This run uses the IHP SG13G2 PDK with a modified .lib file. The gates' delay, capacitance and power values were changed, so the results differ from those of the original IHP SG13G2. The other PDK files (.lef, .gds, wire RC) are unchanged.

File: src/rtl/status_stack.sv
// status_stack: mstatus/sstatus interrupt-enable and previous-privilege stack.
// Pushes IE/privilege on traps, pops on mret/sret, and applies WARL-legalized
// CSR writes. All fields are registered and commit only when StallW is low.
module status_stack #(
    parameter int unsigned XLEN        = 64,
    parameter bit          S_SUPPORTED = 1'b1,
    parameter bit          U_SUPPORTED = 1'b1
) (
    input  logic            clk,
    input  logic            reset,
    input  logic            StallW,
    input  logic            TrapM,
    input  logic            DelegateM,
    input  logic            mretM,
    input  logic            sretM,
    input  logic [1:0]      PrivilegeModeW,
    input  logic            WriteMSTATUSM,
    input  logic            WriteSSTATUSM,
    input  logic [XLEN-1:0] CSRWriteValM,
    output logic            STATUS_MIE,
    output logic            STATUS_SIE,
    output logic            STATUS_MPIE,
    output logic            STATUS_SPIE,
    output logic [1:0]      STATUS_MPP,
    output logic            STATUS_SPP,
    output logic            STATUS_MPRV,
    output logic [XLEN-1:0] MSTATUS_REGW,
    output logic [XLEN-1:0] SSTATUS_REGW
);

    localparam int unsigned SIE_BIT  = 1;
    localparam int unsigned MIE_BIT  = 3;
    localparam int unsigned SPIE_BIT = 5;
    localparam int unsigned MPIE_BIT = 7;
    localparam int unsigned SPP_BIT  = 8;
    localparam int unsigned MPP_LO   = 11;
    localparam int unsigned MPRV_BIT = 17;

    localparam logic [1:0] PRIV_U = 2'b00;
    localparam logic [1:0] PRIV_S = 2'b01;
    localparam logic [1:0] PRIV_M = 2'b11;

    logic       mie_q,  mie_d;
    logic       sie_q,  sie_d;
    logic       mpie_q, mpie_d;
    logic       spie_q, spie_d;
    logic       spp_q,  spp_d;
    logic [1:0] mpp_q,  mpp_d;
    logic       mprv_q, mprv_d;

    logic       trap_to_s_c;
    logic [1:0] mpp_req_c;
    logic       mpp_req_ok_c;
    logic [XLEN-1:0] mstatus_c;
    logic [XLEN-1:0] sstatus_c;

    // Write-data bits that map to no implemented field.
    logic unused_wdata_c;
    assign unused_wdata_c = ^{CSRWriteValM[XLEN-1:MPRV_BIT+1],
                              CSRWriteValM[MPRV_BIT-1:MPP_LO+2],
                              CSRWriteValM[MPP_LO-1:SPP_BIT+1],
                              CSRWriteValM[6], CSRWriteValM[4],
                              CSRWriteValM[2], CSRWriteValM[0]};

    assign trap_to_s_c = S_SUPPORTED & DelegateM;
    assign mpp_req_c   = CSRWriteValM[MPP_LO+1:MPP_LO];

    // WARL check on a CSR-written MPP: reserved or unimplemented modes are dropped.
    always_comb begin
        mpp_req_ok_c = 1'b1;
        if (mpp_req_c == 2'b10)                        mpp_req_ok_c = 1'b0;
        if ((mpp_req_c == PRIV_S) && !S_SUPPORTED)     mpp_req_ok_c = 1'b0;
        if ((mpp_req_c == PRIV_U) && !U_SUPPORTED)     mpp_req_ok_c = 1'b0;
    end

    // Next-state: one prioritized event per unstalled cycle, then WARL constants.
    always_comb begin
        mie_d  = mie_q;
        sie_d  = sie_q;
        mpie_d = mpie_q;
        spie_d = spie_q;
        spp_d  = spp_q;
        mpp_d  = mpp_q;
        mprv_d = mprv_q;
        if (!StallW) begin
            if (TrapM) begin
                if (trap_to_s_c) begin
                    spie_d = sie_q;
                    sie_d  = 1'b0;
                    spp_d  = PrivilegeModeW[0];
                end else begin
                    mpie_d = mie_q;
                    mie_d  = 1'b0;
                    mpp_d  = PrivilegeModeW;
                end
            end else if (mretM) begin
                mie_d  = mpie_q;
                mpie_d = 1'b1;
                mpp_d  = U_SUPPORTED ? PRIV_U : PRIV_M;
                if (mpp_q != PRIV_M) mprv_d = 1'b0;
            end else if (sretM && S_SUPPORTED) begin
                sie_d  = spie_q;
                spie_d = 1'b1;
                spp_d  = 1'b0;
                mprv_d = 1'b0;
            end else if (WriteMSTATUSM) begin
                mie_d  = CSRWriteValM[MIE_BIT];
                sie_d  = CSRWriteValM[SIE_BIT];
                mpie_d = CSRWriteValM[MPIE_BIT];
                spie_d = CSRWriteValM[SPIE_BIT];
                spp_d  = CSRWriteValM[SPP_BIT];
                mprv_d = CSRWriteValM[MPRV_BIT];
                if (mpp_req_ok_c) mpp_d = mpp_req_c;
            end else if (WriteSSTATUSM) begin
                sie_d  = CSRWriteValM[SIE_BIT];
                spie_d = CSRWriteValM[SPIE_BIT];
                spp_d  = CSRWriteValM[SPP_BIT];
            end
        end
        if (!S_SUPPORTED) begin
            sie_d  = 1'b0;
            spie_d = 1'b0;
            spp_d  = 1'b0;
        end
        if (!U_SUPPORTED) begin
            mprv_d = 1'b0;
            mpp_d  = PRIV_M;
        end
    end

    // Field registers with synchronous reset.
    always_ff @(posedge clk) begin
        if (reset) begin
            mie_q  <= 1'b0;
            sie_q  <= 1'b0;
            mpie_q <= 1'b0;
            spie_q <= 1'b0;
            spp_q  <= 1'b0;
            mpp_q  <= PRIV_M;
            mprv_q <= 1'b0;
        end else begin
            mie_q  <= mie_d;
            sie_q  <= sie_d;
            mpie_q <= mpie_d;
            spie_q <= spie_d;
            spp_q  <= spp_d;
            mpp_q  <= mpp_d;
            mprv_q <= mprv_d;
        end
    end

    // Readback images built from the registered fields.
    always_comb begin
        mstatus_c                     = '0;
        mstatus_c[SIE_BIT]            = sie_q;
        mstatus_c[MIE_BIT]            = mie_q;
        mstatus_c[SPIE_BIT]           = spie_q;
        mstatus_c[MPIE_BIT]           = mpie_q;
        mstatus_c[SPP_BIT]            = spp_q;
        mstatus_c[MPP_LO+1:MPP_LO]    = mpp_q;
        mstatus_c[MPRV_BIT]           = mprv_q;
        sstatus_c                     = '0;
        sstatus_c[SIE_BIT]            = sie_q;
        sstatus_c[SPIE_BIT]           = spie_q;
        sstatus_c[SPP_BIT]            = spp_q;
    end

    assign STATUS_MIE   = mie_q;
    assign STATUS_SIE   = sie_q;
    assign STATUS_MPIE  = mpie_q;
    assign STATUS_SPIE  = spie_q;
    assign STATUS_MPP   = mpp_q;
    assign STATUS_SPP   = spp_q;
    assign STATUS_MPRV  = mprv_q;
    assign MSTATUS_REGW = mstatus_c;
    assign SSTATUS_REGW = sstatus_c;

endmodule

File: config.mk
export PLATFORM = ihp-sg13g2
export DESIGN_NAME = status_stack
export DESIGN_NICKNAME = d
export VERILOG_FILES = /design/src/rtl/status_stack.sv
export SDC_FILE = /design/constraint.sdc
export NUM_CORES = 1
export LEC_CHECK = 0
export BUFFER_PORTS_ARGS = -buffer_cell sg13g2_buf_4
export CORE_MARGIN = 24
export CORE_UTILIZATION = 32
export DETAILED_ROUTE_END_ITERATION = 16
export LIB_FILES = /design/modified/sg13g2_stdcell_typ_1p20V_25C.lib
export PLACE_DENSITY = 0.86
export RECOVER_POWER = 25
export SLEW_MARGIN = 10
export SYNTH_ARGS = -nofsm -noshare
export SYNTH_HDL_FRONTEND = slang
export SYNTH_SLANG_ARGS = --single-unit
File: constraint.sdc
create_clock -name clk -period 4.6 [get_ports clk]
set_clock_uncertainty 0.15 [all_clocks]
set_input_delay 0.92 -clock clk [delete_from_list [all_inputs] [get_ports clk]]
set_output_delay 0.92 -clock clk [all_outputs]
set_load 0.005 [all_outputs]
File: ihp-sg13g2_excerpts/config.mk
# Some lines of ihp-sg13g2/config.mk
# The design's config.mk overrides what is set with ?=.
export DONT_USE_CELLS += \
sg13g2_lgcp_1 \
sg13g2_sighold \
sg13g2_slgcp_1 \
sg13g2_dfrbp_2
export MIN_ROUTING_LAYER    ?= Metal2
export MAX_ROUTING_LAYER    ?= Metal5
File: ihp-sg13g2_excerpts/tech.lef
# Some lines of ihp-sg13g2/lef/sg13g2_tech.lef
LAYER Metal2
  TYPE ROUTING ;
  DIRECTION VERTICAL ;
  PITCH 0.48 ;
  WIDTH 0.20 ;
END Metal2
LAYER Metal3
  TYPE ROUTING ;
  DIRECTION HORIZONTAL ;
  PITCH 0.42 ;
  WIDTH 0.20 ;
END Metal3
LAYER Metal4
  TYPE ROUTING ;
  DIRECTION VERTICAL ;
  PITCH 0.48 ;
  WIDTH 0.20 ;
END Metal4
LAYER Metal5
  TYPE ROUTING ;
  DIRECTION HORIZONTAL ;
  PITCH 0.42 ;
  WIDTH 0.20 ;
END Metal5
# Some lines of ihp-sg13g2/lef/sg13g2_stdcell.lef
SITE CoreSite
  CLASS CORE ;
  SIZE 0.48 BY 3.78 ;
END CoreSite
File: ihp-sg13g2_excerpts/setRC.tcl
# Some lines of ihp-sg13g2/setRC.tcl
# kohm/um and pF/um, for estimates until the routed wires are extracted.
set_layer_rc -layer Metal2 -resistance 2.53519E-03 -capacitance 1.69121E-04
set_layer_rc -layer Metal3 -resistance 1.54329E-03 -capacitance 1.82832E-04
set_layer_rc -layer Metal4 -resistance 6.31424E-04 -capacitance 1.66454E-04
set_layer_rc -layer Metal5 -resistance 6.84051E-04 -capacitance 8.57431E-05
set_wire_rc -signal -resistance 2.07259E-03 -capacitance 1.73072E-04
set_wire_rc -clock -resistance 2.48603E-03 -capacitance 1.44812E-04
File: ihp-sg13g2_excerpts/modified/cells.lib
/* modified .lib: these are not the original PDK's values */
/* Excerpt of the modified library that the flow read. It holds, for a selection of cell families,
   the type with the most instances after synthesis. It also covers part of the worst setup path
   after synthesis. Some of that path's arcs have their delay table, with only the index points near
   the path's slews and loads. Of an arc's conditions, only those that set its delay on the path are
   kept. Further tables are examples, with their first few index points only. Everything else is
   left out. */
/* /design/modified/sg13g2_stdcell_typ_1p20V_25C.lib (modified) */
library (sg13g2_stdcell_typ_1p20V_25C) {
  delay_model : table_lookup;
  capacitive_load_unit (1,pf);
  leakage_power_unit : "1pW";
  time_unit : "1ns";
  voltage_unit : "1V";
  nom_voltage : 1.2;
  power_lut_template (POWER_7x7ds1) {
    variable_1 : input_transition_time;
    variable_2 : total_output_net_capacitance;
  }
  lu_table_template (TIMING_DELAY_7x7ds1) {
    variable_1 : input_net_transition;
    variable_2 : total_output_net_capacitance;
  }
  power_lut_template (passive_POWER_7x1ds1) {
    variable_1 : input_transition_time;
  }
  cell (sg13g2_a21oi_1) {
    area : 9.072;
    cell_leakage_power : 230.099;
    pin (Y) {
      direction : "output";
      function : "!((A1*A2)+B1)";
      max_capacitance : 0.3;
      internal_power () {
        related_pin : "B1";
        rise_power (POWER_7x7ds1) {
          index_1 ("0.0186, 0.0966, 0.174");
          index_2 ("0.001, 0.0234");
          values ( \
            "0.00268983, 0.00322651", \
            "0.00261853, 0.00292801", \
            "0.00280324, 0.0028362" \
          );
        }
      }
    }
    pin (A1) {
      direction : "input";
      capacitance : 0.00319476;
    }
    pin (A2) {
      direction : "input";
      capacitance : 0.00323246;
    }
    pin (B1) {
      direction : "input";
      capacitance : 0.00305099;
    }
  }
  cell (sg13g2_a221oi_1) {
    area : 14.5152;
    pin (Y) {
      direction : "output";
      function : "!((A1*A2)+(B1*B2)+C1)";
      max_capacitance : 0.3;
      timing () {
        related_pin : "A1";
        timing_sense : negative_unate;
        timing_type : combinational;
        when : "(A2 * B1 * !B2 * !C1)";
        cell_rise (TIMING_DELAY_7x7ds1) {
          index_1 ("0.0966, 0.174");
          index_2 ("0.001, 0.0234");
          values ( \
            "0.228382, 0.570882", \
            "0.261631, 0.609673" \
          );
        }
      }
    }
    pin (A1) {
      direction : "input";
      capacitance : 0.00314454;
    }
    pin (A2) {
      direction : "input";
      capacitance : 0.00318262;
    }
    pin (B1) {
      direction : "input";
      capacitance : 0.0031;
    }
    pin (B2) {
      direction : "input";
      capacitance : 0.00320183;
    }
    pin (C1) {
      direction : "input";
      capacitance : 0.00302725;
    }
  }
  cell (sg13g2_and2_1) {
    area : 9.072;
    cell_leakage_power : 240.818;
    pin (X) {
      direction : "output";
      function : "(A*B)";
      max_capacitance : 0.3;
      timing () {
        related_pin : "A";
        timing_sense : positive_unate;
        timing_type : combinational;
        cell_rise (TIMING_DELAY_7x7ds1) {
          index_1 ("0.0186, 0.0966, 0.174");
          index_2 ("0.001, 0.0234, 0.039");
          values ( \
            "0.0742532, 0.151292, 0.200239", \
            "0.110306, 0.188434, 0.237297", \
            "0.133964, 0.213018, 0.262134" \
          );
        }
      }
    }
    pin (A) {
      direction : "input";
      capacitance : 0.00254256;
    }
    pin (B) {
      direction : "input";
      capacitance : 0.00253612;
    }
  }
  cell (sg13g2_buf_1) {
    area : 7.2576;
    cell_leakage_power : 126.865;
    pin (X) {
      direction : "output";
      function : "A";
      max_capacitance : 0.3;
      timing () {
        related_pin : "A";
        timing_sense : positive_unate;
        timing_type : combinational;
        cell_rise (TIMING_DELAY_7x7ds1) {
          index_1 ("0.0186, 0.0966, 0.174");
          index_2 ("0.001, 0.0234");
          values ( \
            "0.054671, 0.126847", \
            "0.0912717, 0.164151", \
            "0.114167, 0.187857" \
          );
        }
      }
      internal_power () {
        related_pin : "A";
        rise_power (POWER_7x7ds1) {
          index_1 ("0.0186, 0.0966");
          index_2 ("0.001, 0.0234, 0.039");
          values ( \
            "0.00480011, 0.00514451, 0.00513567", \
            "0.00457216, 0.00485445, 0.00491896" \
          );
        }
      }
    }
    pin (A) {
      direction : "input";
      capacitance : 0.00233129;
    }
  }
  cell (sg13g2_dfrbpq_1) {
    area : 48.9888;
    cell_leakage_power : 735.143;
    pin (Q) {
      direction : "output";
      function : "IQ";
      max_capacitance : 0.3;
      timing () {
        related_pin : "CLK";
        timing_sense : non_unate;
        timing_type : rising_edge;
        cell_rise (TIMING_DELAY_7x7ds1) {
          index_1 ("0.0186, 0.0966");
          index_2 ("0.001, 0.0234, 0.039");
          values ( \
            "0.186011, 0.263652, 0.315198", \
            "0.230721, 0.309045, 0.360729" \
          );
        }
      }
    }
    pin (CLK) {
      direction : "input";
      capacitance : 0.00390525;
      internal_power () {
        rise_power (passive_POWER_7x1ds1) {
          index_1 ("0.0186, 0.0966");
          values ( \
            "0.0123724, 0.0119398" \
          );
        }
      }
    }
    pin (D) {
      direction : "input";
      capacitance : 0.00200166;
    }
    pin (RESET_B) {
      direction : "input";
      capacitance : 0.00717219;
    }
    ff (IQ,IQN) {
      clear : "RESET_B'";
      clocked_on : "CLK";
      next_state : "D";
    }
  }
  cell (sg13g2_inv_1) {
    area : 5.4432;
    cell_leakage_power : 148.058;
    pin (Y) {
      direction : "output";
      function : "!(A)";
      max_capacitance : 0.3;
      timing () {
        related_pin : "A";
        timing_sense : negative_unate;
        timing_type : combinational;
        cell_rise (TIMING_DELAY_7x7ds1) {
          index_1 ("0.0186, 0.0966");
          index_2 ("0.001, 0.0234");
          values ( \
            "0.0361939, 0.149419", \
            "0.0701068, 0.224187" \
          );
        }
      }
    }
    pin (A) {
      direction : "input";
      capacitance : 0.00326889;
    }
  }
  cell (sg13g2_mux2_1) {
    area : 18.144;
    cell_leakage_power : 290.68;
    pin (X) {
      direction : "output";
      function : "(!S*A0)+(S*A1)";
      max_capacitance : 0.3;
      timing () {
        related_pin : "A0";
        timing_sense : positive_unate;
        timing_type : combinational;
        cell_rise (TIMING_DELAY_7x7ds1) {
          index_1 ("0.0186, 0.0966, 0.174");
          index_2 ("0.001, 0.0234");
          values ( \
            "0.143861, 0.272455", \
            "0.208528, 0.337729", \
            "0.252534, 0.383361" \
          );
        }
      }
    }
    pin (A0) {
      direction : "input";
      capacitance : 0.00294738;
    }
    pin (A1) {
      direction : "input";
      capacitance : 0.00305769;
    }
    pin (S) {
      direction : "input";
      capacitance : 0.00535333;
    }
  }
  cell (sg13g2_nand2b_1) {
    area : 9.072;
    cell_leakage_power : 262.381;
    pin (Y) {
      direction : "output";
      function : "!(!A_N*B)";
      max_capacitance : 0.3;
      timing () {
        related_pin : "A_N";
        timing_sense : positive_unate;
        timing_type : combinational;
        cell_rise (TIMING_DELAY_7x7ds1) {
          index_1 ("0.0186, 0.0966, 0.174");
          index_2 ("0.001, 0.0234");
          values ( \
            "0.0536526, 0.12109", \
            "0.0880043, 0.15603", \
            "0.109669, 0.178317" \
          );
        }
      }
    }
    pin (A_N) {
      direction : "input";
      capacitance : 0.00282515;
    }
    pin (B) {
      direction : "input";
      capacitance : 0.00381197;
    }
  }
  cell (sg13g2_nor2_1) {
    area : 7.2576;
    cell_leakage_power : 118.581;
    pin (Y) {
      direction : "output";
      function : "!(A+B)";
      max_capacitance : 0.3;
      timing () {
        related_pin : "B";
        timing_sense : negative_unate;
        timing_type : combinational;
        cell_fall (TIMING_DELAY_7x7ds1) {
          index_1 ("0.3294, 0.6408");
          index_2 ("0.001, 0.0234");
          values ( \
            "0.123276, 0.367951", \
            "0.156309, 0.502605" \
          );
        }
      }
    }
    pin (A) {
      direction : "input";
      capacitance : 0.0040137;
    }
    pin (B) {
      direction : "input";
      capacitance : 0.00385316;
    }
  }
  cell (sg13g2_nor3_1) {
    area : 9.072;
    pin (Y) {
      direction : "output";
      function : "!(A+B+C)";
      max_capacitance : 0.3;
      timing () {
        related_pin : "B";
        timing_sense : negative_unate;
        timing_type : combinational;
        cell_rise (TIMING_DELAY_7x7ds1) {
          index_1 ("0.0966, 0.174");
          index_2 ("0.001, 0.0234");
          values ( \
            "0.172704, 0.53502", \
            "0.201237, 0.581988" \
          );
        }
      }
    }
    pin (A) {
      direction : "input";
      capacitance : 0.00397449;
    }
    pin (B) {
      direction : "input";
      capacitance : 0.00398938;
    }
    pin (C) {
      direction : "input";
      capacitance : 0.00382636;
    }
  }
  cell (sg13g2_o21ai_1) {
    area : 9.072;
    cell_leakage_power : 260.878;
    pin (Y) {
      direction : "output";
      function : "!((A1+A2)*B1)";
      max_capacitance : 0.3;
      timing () {
        related_pin : "A1";
        timing_sense : negative_unate;
        timing_type : combinational;
        cell_rise (TIMING_DELAY_7x7ds1) {
          index_1 ("0.0186, 0.0966, 0.174");
          index_2 ("0.001, 0.0234, 0.039");
          values ( \
            "0.0701836, 0.234808, 0.347533", \
            "0.100116, 0.268834, 0.381856", \
            "0.119578, 0.297953, 0.411389" \
          );
        }
      }
    }
    pin (A1) {
      direction : "input";
      capacitance : 0.00441673;
    }
    pin (A2) {
      direction : "input";
      capacitance : 0.00437619;
    }
    pin (B1) {
      direction : "input";
      capacitance : 0.00420462;
    }
  }
  cell (sg13g2_or2_1) {
    area : 9.072;
    cell_leakage_power : 217.152;
    pin (X) {
      direction : "output";
      function : "(A+B)";
      max_capacitance : 0.3;
      timing () {
        related_pin : "A";
        timing_sense : positive_unate;
        timing_type : combinational;
        cell_fall (TIMING_DELAY_7x7ds1) {
          index_1 ("0.0186, 0.0966");
          index_2 ("0.001, 0.0234");
          values ( \
            "0.144656, 0.245507", \
            "0.190457, 0.29259" \
          );
        }
      }
    }
    pin (A) {
      direction : "input";
      capacitance : 0.00350563;
    }
    pin (B) {
      direction : "input";
      capacitance : 0.00326191;
    }
  }
  cell (sg13g2_tiehi) {
    area : 7.2576;
    cell_leakage_power : 135.294;
    pin (L_HI) {
      direction : "output";
      function : "1";
    }
  }
}
(results with the modified .lib)
# [Use of the excerpt's cells after synthesis]
[synth_cells_by_type] cell="buf_1" n=130 area_um2=943.5
[synth_cells_by_type] cell="a21oi_1" n=10 area_um2=90.7
[synth_cells_by_type] cell="dfrbpq_1" n=8 area_um2=391.9
[synth_cells_by_type] cell="nand2b_1" n=6 area_um2=54.4
[synth_cells_by_type] cell="nor2_1" n=6 area_um2=43.5
[synth_cells_by_type] cell="nor3_1" n=4 area_um2=36.3
[synth_cells_by_type] cell="o21ai_1" n=4 area_um2=36.3
[synth_cells_by_type] cell="or2_1" n=4 area_um2=36.3
[synth_cells_by_type] cell="mux2_1" n=1 area_um2=18.1
[synth_cells_by_type] cell="a221oi_1" n=1 area_um2=14.5
[synth_cells_by_type] cell="and2_1" n=1 area_um2=9.1
[synth_cells_by_type] cell="tiehi" n=1 area_um2=7.3
[synth_cells_by_type] cell="inv_1" n=1 area_um2=5.4
[synth_cells_by_type] cell="other types (8)" n=16 area_um2=152.4
[synth_cells_by_type] cell="total" n=193 area_um2=1839.8

# [Cell delays on the worst setup path before layout]
# OpenSTA, ideal clock, no wires.
[synth_launch] kind="input to register" port_arrival_ns=0.9200
[synth_arcs] cell="or2_1" pins="A to X" edge_in_out="fall to fall" in_slew_ns=0.0000 load_pF=0.0157 arc_delay_ns=0.1998
[synth_arcs] cell="a221oi_1" pins="A1 to Y" edge_in_out="fall to rise" in_slew_ns=0.1004 load_pF=0.0198 arc_delay_ns=0.5173
[synth_arcs] cell="nor2_1" pins="B to Y" edge_in_out="rise to fall" in_slew_ns=0.5270 load_pF=0.0040 arc_delay_ns=0.1857
[synth_arcs] cell="nor3_1" pins="B to Y" edge_in_out="fall to rise" in_slew_ns=0.1633 load_pF=0.0020 arc_delay_ns=0.2140
[synth_path_end] arrival_ns=2.0368 required_time_ns=4.2634 path_slack_ns=2.2266

(results with the modified .lib)
==> run metrics <==
outcome=finished, final reports clean; Crit. End Element=register; H-tree depth=1; vias per cell=3.33; row cnt=19; Leak=440 nW; most common cell in the netlist=buf_1; Die Width=124 microns; flop-to-flop setup slack=3.45 ns; MaxCap Viol Count=0; most common library cells after synthesis=buf_1 (130), a21oi_1 (10), dfrbpq_1 (8); CTS clock-pin slew for the worst setup and hold paths=0.04 ns; Seq cells post-synth=8; critical-path cell list=buf_4 -> buf_1 -> or2_1 -> a221oi_1 -> nor2_1 -> nor3_1; Hold Slack=0.277 ns; Hold Buf Count CTS=0; vias in the first global route=850; Main synth FF type=dfrbpq_1; # diodes=0; die area=15300 sq um; maximum root-to-sink buffer count=2; clk sinks=8; Post-CTS Setup Bufs=0; Routed Metal4 length=7 microns; largest net degree at the start of global routing=9; Req. time, crit path=4.45 ns; Synth warnings=1; core box area=~5400 sq um; area delta synth->final=29.6%; Placer Congestion=~0.6; Worst Path Arrival=between 2 and 3 ns; Starting Density=34.0%; Final Hold Vio Count=0; setup_tns=0 ns; Routed Metal3 length=2960 microns; first-pass GRT wire length=8220 microns; cell family with most CP delay=simple AND/OR/NAND/NOR gates; unrepaired setup endpoints after global routing=false; Crit-path slowest cell=a221oi_1; worst slew pin tran=roughly 0.64 ns; cell taking the most area after synthesis=buf_1; kind of critical path=primary input to register; Iteration-0 DRC Markers=57; WL per Instance=between 20 and 30 microns; Unique masters post-synth=21; Port Buf Inserts=37; final antenna-violating net count=0; layout cell share with drive strength beyond 1=14.9%; Synth Area per Inst=9.53 sq um; CTS buffer count=3; crit-path max cell delay=0.62 ns; worst relative slew slack=74.6%; net count reported at finish=between 300 and 400; Filler cells=344; Pre-antenna DRT Iters=3; grt ovf=0; Resized cells post-CTS=0; Ports=211; area of the mapped netlist=1840 sq um; overall routing resource usage=5.25%; part of the cycle the worst path needs=57.6%; Area contributors post-synth=buf_1 (51%), dfrbpq_1 (21%), a21oi_1 (4.9%), nand2b_1 (3.0%), nor2_1 (2.4%); initial antenna violation count=0; hold crit path type=register to register; Die Ht=124 microns; # DRC=0; fmax=~380 MHz; CTS tree=built; clock latency on the worst-skew pair=0.18 ns; minimum clock period=2.65 ns; PD cells=82.4 nW/um^2; startpoint types=primary input; via count=759; root buf cell=buf_4; Top Layer Used=Metal4; Post-Syn Instances=193; final WL=between 6000 and 7000 microns; WL Metal2=3320 microns; Tap Count=0; largest fanout on the critical path=8; CP bufs+invs=2; final slew viol count=0; VDD IR-drop max=393 uV; share of the yosys chip area belonging to registers=21.3%; HPWL Detailed=between 5000 and 6000 microns; pins over their fanout limit=0; total power=around 200 uW; Setup violations, final=0; post-synth top area share=roughly half
## worst paths after layout
check | start | to | cells after the start
max reg2reg | STATUS_SPIE | STATUS_SIE | 3
min | STATUS_MIE | STATUS_MIE | 2
min reg2reg | STATUS_MIE | STATUS_MIE | 2
max | TrapM | STATUS_SPP | 6
## sequential cells by signal (all words and copies together), names as in the netlist
name	count
STATUS_MIE	1
STATUS_MPIE	1
STATUS_MPP	2
STATUS_MPRV	1
STATUS_SIE	1
STATUS_SPIE	1
STATUS_SPP	1
## cells by family after synthesis
kind of cell	synth area share, %
buffers and inverters	51.6
muxes	0.986
other	0.789
and+or+nand+nor	17.1
AOI/OAI and AO/OA	8.28
DFF	21.3
## where the power goes
group / internal, mW / total [mW] / switching [mW]
sequential: 0.108 / 0.110 / 0.00228
combinational: 0.0178 / 0.0480 / 0.0302
clock: 0.0201 / 0.0383 / 0.0179
## metrics by stage
stage	utilization (%)	cells	instance area, sq um	setup slack [ns]
CTS	44.0	228	2380	1.96
global route	44.0	228	2380	1.81
global placement	43.2	225	2340	1.80
detailed placement	43.2	225	2340	1.77
floorplan	-	316	2730	2.23
finish	44.0	228	2380	1.95
## layer usage
| metal | vias up | GRT usage (%) |
|---|---|---|
| Metal3 | 2 | 8.99 |
| Metal4 | 0 | 0 |
| Metal2 | 321 | 12.4 |
| Metal5 | - | 0 |
| Metal1 | 436 | - |
## worst min-delay path, cell delays in order, from the launching register on
cell	delay [ns]
dfrbpq_1	0.24
nand2_1	0.05
a21oi_1	0.09
## cell usage in the layout, fill, tap and decap left out, types with 2 or more instances in the layout
master and instances:
nor2b_1 2, nand3_1 2, or2_1 4, nand2b_1 6, tielo 117, or3_1 2, o21ai_1 4, buf_1 2
nor2_1 6, a21oi_1 10, nand3b_1 2, nor3_1 4, dfrbpq_1 8, nand2_1 5, tiehi 8, dlygate4sd2_1 6
buf_4 34
## area by class of cell
cell class | instances | area [sq um] | area share (%)
inverters | 1 | 5.44 | 0.228
tie cells | 125 | 907 | 38.1
repair buffers | 39 | 552 | 23.1
flip-flops and latches | 8 | 392 | 16.4
clock buffers | 3 | 43.5 | 1.83
multi-input cells | 52 | 484 | 20.3
Power figures use the tool's default switching activity.
